`src/rtl/instr_fetch_buffer.sv`:
```
// Y86-64 fetch buffer: reads a 10-byte instruction window from a byte-wide
// memory with one-cycle read latency and presents it over valid/ready.
module instr_fetch_buffer #(
  parameter int unsigned MEM_BYTES = 4096
) (
  input  logic        clk,
  input  logic        rst,
  input  logic        flush,
  input  logic [63:0] pc_in,
  input  logic        pc_valid,
  output logic        pc_ready,
  output logic        mem_rd,
  output logic [63:0] mem_addr,
  input  logic [7:0]  mem_rdata,
  output logic [79:0] instr_bytes,
  output logic [63:0] instr_pc,
  output logic        imem_error,
  output logic        instr_valid,
  input  logic        instr_ready
);

  localparam int unsigned NBYTES = 10;
  localparam int unsigned SW     = 4;
  localparam int unsigned AW     = 65;
  localparam logic [AW-1:0] MEM_LIMIT = AW'(MEM_BYTES);

  typedef enum logic [1:0] {IDLE, LOAD, HOLD} state_t;

  state_t          state_q, state_d;
  logic [SW-1:0]   slot_q, slot_d;
  logic [63:0]     base_q, base_d;
  logic            err_q, err_d;
  logic            mem_rd_q, mem_rd_d;
  logic [63:0]     mem_addr_q, mem_addr_d;
  logic            rd_vld_q, rd_vld_d;
  logic            instr_valid_q, instr_valid_d;
  logic [7:0]      byte_q [NBYTES];
  logic [7:0]      byte_d [NBYTES];
  logic            pc_ready_c;
  logic            accept_c;
  logic [AW-1:0]   next_addr_c;

  // Next-state and datapath; slot_q is the slot driven on the memory port this cycle
  always_comb begin
    state_d       = state_q;
    slot_d        = slot_q;
    base_d        = base_q;
    err_d         = err_q;
    mem_rd_d      = 1'b0;
    mem_addr_d    = mem_addr_q;
    rd_vld_d      = mem_rd_q;
    instr_valid_d = instr_valid_q;
    byte_d        = byte_q;

    pc_ready_c  = !rst && !flush &&
                  ((state_q == IDLE) || ((state_q == HOLD) && instr_ready));
    accept_c    = pc_valid && pc_ready_c;
    next_addr_c = AW'(base_q) + AW'(slot_q) + AW'(1);

    case (state_q)
      LOAD: begin
        // Data in this cycle belongs to the slot issued last cycle
        if ((slot_q != SW'(0)) && rd_vld_q) byte_d[slot_q - SW'(1)] = mem_rdata;
        if (slot_q == SW'(NBYTES)) begin
          state_d       = HOLD;
          instr_valid_d = 1'b1;
        end else begin
          slot_d = slot_q + SW'(1);
          if (slot_q != SW'(NBYTES - 1)) begin
            mem_rd_d   = (next_addr_c < MEM_LIMIT);
            mem_addr_d = next_addr_c[63:0];
          end
        end
      end
      HOLD: begin
        if (instr_ready) begin
          state_d       = IDLE;
          instr_valid_d = 1'b0;
        end
      end
      default: ;
    endcase

    if (accept_c) begin
      state_d       = LOAD;
      base_d        = pc_in;
      slot_d        = '0;
      err_d         = (AW'(pc_in) >= MEM_LIMIT);
      mem_rd_d      = (AW'(pc_in) < MEM_LIMIT);
      mem_addr_d    = pc_in;
      instr_valid_d = 1'b0;
      for (int i = 0; i < NBYTES; i++) byte_d[i] = 8'h00;
    end

    if (flush) begin
      state_d       = IDLE;
      mem_rd_d      = 1'b0;
      instr_valid_d = 1'b0;
    end
  end

  always_ff @(posedge clk) begin
    if (rst) begin
      state_q       <= IDLE;
      slot_q        <= '0;
      base_q        <= '0;
      err_q         <= 1'b0;
      mem_rd_q      <= 1'b0;
      mem_addr_q    <= '0;
      rd_vld_q      <= 1'b0;
      instr_valid_q <= 1'b0;
      for (int i = 0; i < NBYTES; i++) byte_q[i] <= 8'h00;
    end else begin
      state_q       <= state_d;
      slot_q        <= slot_d;
      base_q        <= base_d;
      err_q         <= err_d;
      mem_rd_q      <= mem_rd_d;
      mem_addr_q    <= mem_addr_d;
      rd_vld_q      <= rd_vld_d;
      instr_valid_q <= instr_valid_d;
      for (int i = 0; i < NBYTES; i++) byte_q[i] <= byte_d[i];
    end
  end

  // byte0 lands in the most significant byte
  for (genvar g = 0; g < NBYTES; g++) begin : g_bytes
    assign instr_bytes[79 - 8*g -: 8] = byte_q[g];
  end

  assign pc_ready    = pc_ready_c;
  assign mem_rd      = mem_rd_q;
  assign mem_addr    = mem_addr_q;
  assign instr_pc    = base_q;
  assign imem_error  = err_q;
  assign instr_valid = instr_valid_q;

endmodule

```
`config.mk`:
```
export PLATFORM = asap7
export DESIGN_NAME = instr_fetch_buffer
export DESIGN_NICKNAME = d
export VERILOG_FILES = /design/src/rtl/instr_fetch_buffer.sv
export SDC_FILE = /design/constraint.sdc
export NUM_CORES = 1
export LEC_CHECK = 0
export ABC_AREA = 1
export BUFFER_PORTS_ARGS = -buffer_cell BUFx2_ASAP7_75t_R
export CAP_MARGIN = 20
export CELL_PAD_IN_SITES_DETAIL_PLACEMENT = 1
export CELL_PAD_IN_SITES_GLOBAL_PLACEMENT = 2
export CORE_MARGIN = 1
export CORE_UTILIZATION = 35
export CORNER = TC
export CTS_CLUSTER_DIAMETER = 15
export DETAILED_ROUTE_END_ITERATION = 8
export PLACE_DENSITY_LB_ADDON = 0.15
export SYNTH_ARGS = -nofsm -noshare
export SYNTH_HDL_FRONTEND = slang
export SYNTH_SLANG_ARGS = --single-unit
```
`constraint.sdc`:
```
# times in ps, capacitances in fF
create_clock -name clk -period 1000 [get_ports clk]
set_input_delay 100 -clock clk [delete_from_list [all_inputs] [get_ports clk]]
set_output_delay 100 -clock clk [all_outputs]
set_load 2 [all_outputs]
```
==> impl_results.md, run 1 <==
- Outcome: complete, no violations
- Inserted Diodes: 0
- Max clock buf depth: 3
- Mean Syn Cell Area: 0.1191 µm²
- Part of the power in registers: 0.483
- Internal Power: 0.4191 mW
- Area Growth Syn to Fin: 16.44%
- Std cell rows: 80
- Gpl congestion: 0.5691
- Delay-heaviest family, CP: buffers and inverters
- Share of the yosys chip area belonging to registers: 0.3759
- Slew headroom: 0.3186
- Setup bufs post-CTS: 0
- Die height: 23.93 µm
- CP Max Fanout: 68
- Maxcap violations: 0
- Reg clk slew, reported paths: 17 ps
- Pre-Repair DR Iteration Count: 4
- Fraction of layout cells with a size suffix above 1: 0.3621
- Comb power frac: 0.133
- Worst-skew pair later-pin latency: 85 ps
- Io pins: 289
- M4 routed WL: 379 µm
- Input/output buffers: 288
- Core Box Area: 472.4 µm²
- Largest net degree at the start of global routing: 77
- Vias in the first global route: 12.44k
- DP HPWL: 3.899 mm
- CP max-delay cell: BUFx3
- Req. time, crit path: 1071 ps
- Leak Pwr: 191.5 nW
- Power after layout: 0.5721 mW
- Setup violations, final: 0
- WL per Instance: 2.755 µm
- Worst vdd ir: 1.992 mV
- First-pass GRT wire length: 7.266 mm
- Worst hold path type: primary input to register
- Multi-input gate area: 88.68 µm²
- Simple-Gate Fraction of Synth Area: 0.2785
- Initial Util: 0.3564
- Unrepaired setup endpoints after global routing: no
- CTS root buffer: BUFx8
- Die width: 23.93 µm
- Antenna-violating nets left: 0
- Worst Skew: 8.601 ps
- M3 wire len: 2.266 mm
- # hold bufs at CTS: 0
- Adder-cell share of the synthesized area: 0.001212
- Power Density: 2918 nW/µm²
- # fillers: 3,115
- DR iter-0 viols: 235
- Vias/cell: 7.168
- GRT Util Overall: 0.1029
- Syn Nets: 1,492
- Sw Ratio: 0.2670
- Fin Setup TNS: 0 ps
- Critical path's largest stage delay: 86 ps
- #FFs+latches synth: 217
- CTS Buf Count: 15
- Final Hold Viols: 0
- Cts repair resizes: 0
- CTS tree: built
- Drc violations: 0
- WP buf/inv: 5
- Compound-Gate Fraction of Synth Area: 0.2135
- P_sw: 0.1528 mW
- Critical Path End Type: register
- Register area: 63.28 µm²
- Slew @ Worst Pin: 218.1 ps
- Xor/xnor share of the synthesized area: 0.03352
- M2 Routed Length: 2.194 mm
- Slew Limit Fails: 0
- Period utilization: 0.5723
- Clk sinks: 217
- Post-route minimum period: 572.3 ps
- Vias: 13.13k
- Warnings from Yosys: 1
- Commonest non-fill, non-tap cells in the layout: 289 x BUFx2, 263 x INVx1, 217 x DFFHQNx1, 153 x NAND2x1, 134 x AO21x1
- Hold WS: 41.35 ps
- DRT Wirelength: 5.044 mm
- Fmax: 1.747 GHz
- Total gr overflow: 0
- Critical Path, Cell by Cell: INVx2, NOR2x1, AND3x1, INVx1, NAND2x1, AOI21x1, BUFx10, NOR2x1, BUFx3, INVx1, OA21x2, OA21x2
- Critical Path Start Type: register
- Main combinational cell family by area after synthesis: simple AND/OR/NAND/NOR gates
- Arr. time, crit path: 643 ps
- Kind of critical path: register to register
- Die Area: 572.7 µm²
- Synth Instances: 1,414
- Synthesized area: 168.4 µm²
- Leading cell type in the layout, fill and taps excluded: BUFx2
- Nets: 1,741
- H-tree level count: 1
- Post-synth cell types: 33
- Clock share of power: 0.384
stage by stage:
step,util,setup WS (ps),cells,area (µm²)
global route,0.4150,400.0,1831,196.0
floorplan,-,577.7,1414,168.4
finish,0.4150,427.7,1831,196.0
detailed placement,0.4022,391.5,1806,190.0
CTS,0.4150,433.3,1831,196.0
global placement,0.4015,399.3,1804,189.6
cell families after synthesis:
group,count (synthesis)
AND/OR/NAND/NOR,488
flip-flops,217
XOR/XNOR,35
buffers and inverters,328
AO/OA/AOI/OAI,345
adder cells (fa/ha/maj),1
metal layers:
metal | track usage | share of wire | up-vias
M1 | - | - | 4994
M2 | 0.2550 | 0.43 | 7314
M3 | 0.1986 | 0.45 | 630
M4 | 0.02557 | 0.075 | 187
M5 | 0.02403 | 0.040 | 0
M6 | 0 | 0 | 0
M7 | 0 | 0 | -
power groups by stage:
stage | Clock, mW | Sequential [mW] | Combinational, mW
2_1_floorplan | 0 | 0.284 | 0.0535
3_3_place_gp | 0 | 0.285 | 0.0764
3_5_place_dp | 0 | 0.285 | 0.0769
4_1_cts | 0.223 | 0.277 | 0.0772
5_1_grt | 0.230 | 0.276 | 0.0805
6_report | 0.220 | 0.276 | 0.0761
synth_stat cells, drive strengths merged:
library cell / number / area share
BUF: 62 / 0.028
OR2: 3 / 0.0016
OR4: 15 / 0.0091
OR5: 5 / 0.0035
AND3: 26 / 0.014
FA: 1 / 0.0012
NOR3: 11 / 0.010
INV: 266 / 0.069
AOI21: 47 / 0.033
XNOR2: 1 / 0.00095
OA211: 85 / 0.059
AND4: 4 / 0.0024
OAI22: 1 / 0.00087
NOR2: 127 / 0.069
DFFHQN: 217 / 0.38
AND2: 95 / 0.049
NAND3: 21 / 0.022
AO32: 5 / 0.0035
NAND2: 160 / 0.086
XOR2: 34 / 0.033
OAI21: 23 / 0.016
AO21: 134 / 0.070
OA21: 47 / 0.028
OR3: 19 / 0.0099
AOI221: 3 / 0.0036
AND5: 2 / 0.0014
flip-flops by register name, indices dropped and copies added (netlist names):
register	count
slot_q	4
rd_vld_q	1
instr_pc	64
mem_rd	1
state_q	2
imem_error	1
mem_addr	64
instr_bytes	80
worst register-to-register path, delay by kind of cell (launching register included):
family	cells	stage delay, ps
buffers and inverters	5	278
AO/OA/AOI/OAI	3	109
AND/OR/NAND/NOR	4	86
flip-flops	1	85
worst paths after layout:
check	from	endpoint	slack, ps	depth (start not counted)
setup / recovery	slot_q[2]	mem_addr[9]	428	12
hold / removal	pc_in[3]	instr_pc[3]	41	2
setup reg to reg	slot_q[2]	mem_addr[9]	428	12
hold reg to reg	mem_rd	rd_vld_q	52	1
area by class of cell:
type                    count  area share
clock buffers              21     0.02819
clock inverters             4    0.002603
inverters                 266     0.05958
multi-input cells         869      0.4524
flip-flops and latches    217      0.3228
well taps                 160     0.02380
repair buffers            294      0.1107
Power figures use the tool's default switching activity.
==> inputs of run 2 (changes only) <==
==> constraint.sdc (replaced) <==
# times in ps, capacitances in fF
create_clock -name clk -period 530 [get_ports clk]
set_input_delay 53 -clock clk [delete_from_list [all_inputs] [get_ports clk]]
set_output_delay 53 -clock clk [all_outputs]
set_load 2 [all_outputs]
==> run 2 against run 1 <==
Setup slack got worse by 360 ps. Register-to-register slack got worse by 360 ps. Highest routed layer unchanged. Sequential cell count did not move. Combinational power rose by 91%. Largest power group unchanged.
==> impl_results.md, run 2 (synthesis results as in run 1) <==
- Total gr overflow: 0 (unchanged)
- Arr. time, crit path: 541 ps (-102 ps)
- Worst Hold Launch: flush
- WL per Instance: 2.764 µm (+0.33%)
- Outcome: complete, no violations
- Vias: 13.09k (-0.27%)
- Slew headroom: 0.4851 (+0.1665)
- Worst vdd ir: 3.816 mV (+92%)
- Register area: 63.28 µm² (unchanged)
- Power after layout: 1.087 mW (+90%)
- Std cell rows: 80 (unchanged)
- CTS tree: built
- Fraction of layout cells with a size suffix above 1: 0.3666 (+0.004549)
- Pre-Repair DR Iteration Count: 3 (-1)
- Period utilization: 0.8680 (+0.2956)
- Power Density: 5510 nW/µm² (+89%)
- Io pins: 289 (unchanged)
- Vias in the first global route: 12.47k (+0.26%)
- # fillers: 3,112 (-0.096%)
- Inserted Diodes: 0 (unchanged)
- Critical Path End Type: register
- Core Util, Final: 0.4178 (+0.002809)
- Gpl congestion: 0.5900 (+3.7%)
- Worst Skew: 9.031 ps (+0.4305 ps)
- Vias/cell: 7.102 (-0.92%)
- Final Hold Viols: 0 (unchanged)
- M3 wire len: 2.280 mm (+0.62%)
- Req. time, crit path: 611 ps (-460 ps)
- Setup violations, final: 0 (unchanged)
- Critical Path Start Type: register
- Nets: 1,753 (+0.69%)
- Final setup margin: 69.97 ps (-357.7 ps)
- Input/output buffers: 288 (unchanged)
- Core Box Area: 472.4 µm² (unchanged)
- GRT Util Overall: 0.1039 (+0.001076)
- Post-route minimum period: 460.0 ps (-112.3 ps)
- Fin Setup TNS: 0 ps (unchanged)
- M4 routed WL: 439 µm (+16%)
- Drc violations: 0 (unchanged)
- Slew @ Worst Pin: 164.8 ps (-53.29 ps)
- Slew Limit Fails: 0 (unchanged)
- FF-to-FF Start: slot_q[1]
- CTS root buffer: BUFx8
- Worst-skew pair later-pin latency: 88 ps (+3 ps)
- Die width: 23.93 µm (unchanged)
- Placement Setup Slack: 63.95 ps (-327.6 ps)
- Fmax: 2.174 GHz (+24%)
- Hold EP: mem_rd
- Unrepaired setup endpoints after global routing: no
- FF-to-FF End: mem_rd
- Setup bufs post-CTS: 0 (unchanged)
- Worst hold path type: primary input to register
- Kind of critical path: register to register
- Die height: 23.93 µm (unchanged)
- H-tree level count: 1 (unchanged)
- R2r setup slk: 70 ps (-358 ps)
- Die Area: 572.7 µm² (unchanged)
- Initial Util: 0.3564 (unchanged)
- DRT Wirelength: 5.094 mm (+0.99%)
- Hold path depth: 4 (+2)
- R2R depth: 14 (+2)
- DR top layer: M5
- DP HPWL: 4.042 mm (+3.7%)
- Multi-input gate area: 88.68 µm² (unchanged)
- M2 Routed Length: 2.181 mm (-0.59%)
- DR iter-0 viols: 229 (-2.6%)
- Commonest non-fill, non-tap cells in the layout: 297 x BUFx2, 263 x INVx1, 217 x DFFHQNx1, 153 x NAND2x1, 134 x AO21x1
- Area Growth Syn to Fin: 17.23%
- Leading cell type in the layout, fill and taps excluded: BUFx2
- Antenna-violating nets left: 0 (unchanged)
- Leak Pwr: 193.1 nW (+0.85%)
- CP Max Fanout: 7 (-90%)
- Clk sinks: 217 (unchanged)
- Max clock buf depth: 3 (unchanged)
- Number of flip-flops in the largest register: 80 (unchanged)
- Maxcap violations: 0 (unchanged)
- First-pass GRT wire length: 7.339 mm (+1.0%)
- Reg clk slew, reported paths: 23 ps (+6 ps)
- Largest net degree at the start of global routing: 83 (+7.8%)
- CTS Buf Count: 15 (unchanged)
==> run 2: cell count changes in the layout (fill, tap and decap cells not counted) <==
| cell | before | now |
|---|---|---|
| BUFx6f | 1 | 4 |
| INVx8 | 2 | 1 |
| BUFx4f | 2 | 1 |
| BUFx24 | 1 | 2 |
| CKINVDCx8 | 0 | 1 |
| BUFx3 | 4 | 9 |
| INVx5 | 1 | 0 |
| INVx6 | 1 | 0 |
| BUFx2 | 289 | 297 |
| BUFx10 | 3 | 1 |
==> run 2: through the flow <==
stage                     instance area [µm²]  hold slack (ps)  cells
after floorplan                         168.4            53.24   1414
after global placement                  190.7            61.14   1813
after detailed placement                190.7            59.87   1813
after CTS                               197.4            2.213   1843
after global routing                    197.4            1.718   1843
final                                   197.4            3.117   1843
==> run 2: area by class of cell <==
cell class                 count  share of cell area
inverter                     266             0.05918
clock inverter                 2            0.002364
multi-input combinational    869              0.4493
clock buffer                  23             0.02970
sequential                   217              0.3206
tap                          160             0.02364
timing repair buffer         306              0.1152
==> run 2: how the worst max path moves through the flow <==
stage	from	to	slack [ps]
after floorplan	slot_q[1]	mem_rd	108
after global placement	slot_q[1]	mem_rd	73
after detailed placement	slot_q[1]	mem_rd	64
after CTS	slot_q[1]	mem_rd	62
after global routing	slot_q[1]	mem_rd	52
final	slot_q[1]	mem_rd	70
==> run 2: where the power goes <==
part	switching [mW]	internal (mW)
sequential	0.0137	0.508
clock	0.186	0.235
combinational	0.0847	0.0604
total	0.284	0.803
==> run 2: critical path, stage by stage (launching register included) <==
cell,delay [ps]
DFFHQNx1,66
INVx1,25
FAx1,39
INVx1,35
NAND3x2,34
AOI21x1,45
BUFx3,45
NAND2x2,21
NOR2x2,19
XOR2x2,40
AOI21x1,11
NAND3x1,23
NOR3x1,17
NAND3x1,21
AOI21x1,11
==> run 2: repair_timing <==
action                                  4_1_cts  5_1_grt
hold endpoints to repair                      8        0
hold buffers                                  5        0
endpoints found under the setup margin        0        0
gates resized for setup                       0        0
==> run 2: per-layer routing <==
metal,global-route usage,vias up
M4,0.03280,183
M1,-,5016
M2,0.2535,7261
M6,0,0
M5,0.02318,0
M3,0.1994,629
M7,0,-
==> inputs of run 3 (changes only) <==
--- a/config.mk
+++ b/config.mk
@@ -6,7 +6,7 @@
 export NUM_CORES = 1
 export LEC_CHECK = 0
 export ABC_AREA = 1
-export BUFFER_PORTS_ARGS = -buffer_cell BUFx2_ASAP7_75t_R
+export BUFFER_PORTS_ARGS = -buffer_cell BUFx4_ASAP7_75t_R
 export CAP_MARGIN = 20
 export CELL_PAD_IN_SITES_DETAIL_PLACEMENT = 1
 export CELL_PAD_IN_SITES_GLOBAL_PLACEMENT = 2
@@ -15,6 +15,7 @@
 export CORNER = TC
 export CTS_CLUSTER_DIAMETER = 15
 export DETAILED_ROUTE_END_ITERATION = 8
+export GPL_TIMING_DRIVEN = 0
 export PLACE_DENSITY_LB_ADDON = 0.15
 export SYNTH_ARGS = -nofsm -noshare
 export SYNTH_HDL_FRONTEND = slang
==> run 3 against run 2 <==
First-iteration DRC count is 3.1% higher. Global-route usage rose by 0.84 points. Critical path depth increased by 1. Final cell count increased by 2.7%. Critical path type unchanged.
==> impl_results.md, run 3 (synthesis results as in run 1) <==
- # fillers: 3,162 (+1.6%)
- Kind of critical path: register to register
- Multi-input gate area: 88.68 µm² (unchanged)
- Nets: 1,802 (+2.8%)
- Die Area: 572.7 µm² (unchanged)
- Gpl congestion: 0.5798 (-1.7%)
- Maxcap violations: 0 (unchanged)
- Total gr overflow: 0 (unchanged)
- Unrepaired setup endpoints after global routing: no
- Fraction of layout cells with a size suffix above 1: 0.3834 (+0.01676)
- Fmax: 2.053 GHz (-5.5%)
- Die height: 23.93 µm (unchanged)
- Antenna-violating nets left: 0 (unchanged)
- CP Max Fanout: 7 (unchanged)
- Arr. time, crit path: 559 ps (+18 ps)
- Critical Path End Type: register
- Worst hold path type: primary input to register
- Slew @ Worst Pin: 98.31 ps (-66.46 ps)
- FF-to-FF End: mem_rd
- H-tree level count: 1 (unchanged)
- DRT Wirelength: 5.481 mm (+7.6%)
- Slew Limit Fails: 0 (unchanged)
- FF-to-FF Start: slot_q[1]
- GRT Util Overall: 0.1123 (+0.008351)
- Hold WS: 5.002 ps (+1.885 ps)
- Pre-Repair DR Iteration Count: 4 (+1)
- Vias in the first global route: 12.65k (+1.4%)
- Vias/cell: 7.162 (+0.84%)
- Setup violations, final: 0 (unchanged)
- Clk sinks: 217 (unchanged)
- Cts repair resizes: 0 (unchanged)
- R2r setup slk: 43 ps (-27 ps)
- Largest net degree at the start of global routing: 25 (-70%)
- Die width: 23.93 µm (unchanged)
- CTS tree: built
- Register area: 63.28 µm² (unchanged)
- Leading cell type in the layout, fill and taps excluded: BUFx4
- CTS root buffer: BUFx8
- Core Util, Final: 0.4429 (+0.02512)
- Core Box Area: 472.4 µm² (unchanged)
- Input/output buffers: 287 (-0.35%)
- Area Growth Syn to Fin: 24.27%
- Critical Path Start Type: register
- R2R depth: 15 (+1)
- Std cell rows: 80 (unchanged)
- Outcome: complete, no violations
- Worst Skew: 8.432 ps (-0.5996 ps)
- Worst vdd ir: 4.229 mV (+11%)
- Fin Setup TNS: 0 ps (unchanged)
- Max clock buf depth: 3 (unchanged)
- Final setup margin: 42.98 ps (-26.99 ps)
- Power after layout: 1.118 mW (+2.8%)
- Placement Setup Slack: 45.55 ps (-18.40 ps)
- Hold EP: mem_addr[2]
- Final Hold Viols: 0 (unchanged)
- Number of flip-flops in the largest register: 80 (unchanged)
- CTS Buf Count: 15 (unchanged)
- DR iter-0 viols: 236 (+3.1%)
- Vias: 13.55k (+3.5%)
- Req. time, crit path: 602 ps (-9 ps)
- Period utilization: 0.9189 (+0.05093)
- Power Density: 5343 nW/µm² (-3.0%)
- First-pass GRT wire length: 7.748 mm (+5.6%)
- Initial Util: 0.3564 (unchanged)
- Slew headroom: 0.6928 (+0.2077)
- Drc violations: 0 (unchanged)
- Inserted Diodes: 0 (unchanged)
- Worst-skew pair later-pin latency: 87 ps (about the same)
- Leak Pwr: 220.7 nW (+14%)
- DP HPWL: 4.393 mm (+8.7%)
- WL per Instance: 2.897 µm (+4.8%)
- Commonest non-fill, non-tap cells in the layout: 287 x BUFx4, 265 x INVx1, 217 x DFFHQNx1, 153 x NAND2x1, 134 x AO21x1
- Io pins: 289 (unchanged)
- Hold path depth: 2 (-2)
- Worst Hold Launch: rst
- Post-route minimum period: 487.0 ps (+26.99 ps)
- Reg clk slew, reported paths: 19 ps (-4 ps)
-- run 3: timing repair --
item	4_1_cts	5_1_grt
endpoints found under the hold margin	6	3
setup buffers	0	0
hold buffers	5	1
-- run 3: area by class of cell --
class	count	share of cell area
Sequential cell	217	0.3024
Clock inverter	4	0.003624
Timing Repair Buffer	293	0.1421
Clock buffer	21	0.02732
Buffer	62	0.02272
Multi-Input combinational cell	869	0.4238
Inverter	266	0.05568
Tap cell	160	0.02230
-- run 3: worst max path at each step --
stage                         start  depth (start not counted)      to
after detailed placement  slot_q[1]                         15  mem_rd
after floorplan           slot_q[1]                         15  mem_rd
after global placement    slot_q[1]                         15  mem_rd
final                     slot_q[1]                         15  mem_rd
after CTS                 slot_q[1]                         15  mem_rd
after global routing      slot_q[1]                         15  mem_rd
-- run 3: power breakdown --
group          internal [mW]  switching [mW]  total (mW)
registers              0.507          0.0134       0.520
logic                 0.0773          0.0902       0.168
clock network          0.235           0.195       0.430
-- run 3: per-stage QoR --
stage,instance area [µm²],cells
floorplan,168.4,1414
global placement,202.3,1861
detailed placement,202.3,1861
CTS,209.2,1891
global route,209.2,1892
finish,209.2,1892
-- run 3: worst max-delay path: stages, from the launching register on --
cell	delay, ps
DFFHQNx1	69
INVx1	41
FAx1	47
INVx1	36
NAND2x1	28
OAI21x1	25
NAND2x2	33
NOR2x2	29
NAND2x2	26
NOR2x2	20
XOR2x1	31
AOI21x1	17
NAND2x1	16
NOR3x1	18
NAND3x1	14
AOI21x1	13
-- run 3: metal layers --
| layer | wire [µm] | vias to the layer above | track usage |
|---|---|---|---|
| M3 | 2404 | 712 | 0.2132 |
| M6 | 0 | 0 | 0 |
| M4 | 451 | 192 | 0.03103 |
| M1 | - | 5118 | - |
| M5 | 229 | 2 | 0.02700 |
| M2 | 2396 | 7526 | 0.2790 |
| M7 | 0 | - | 0 |
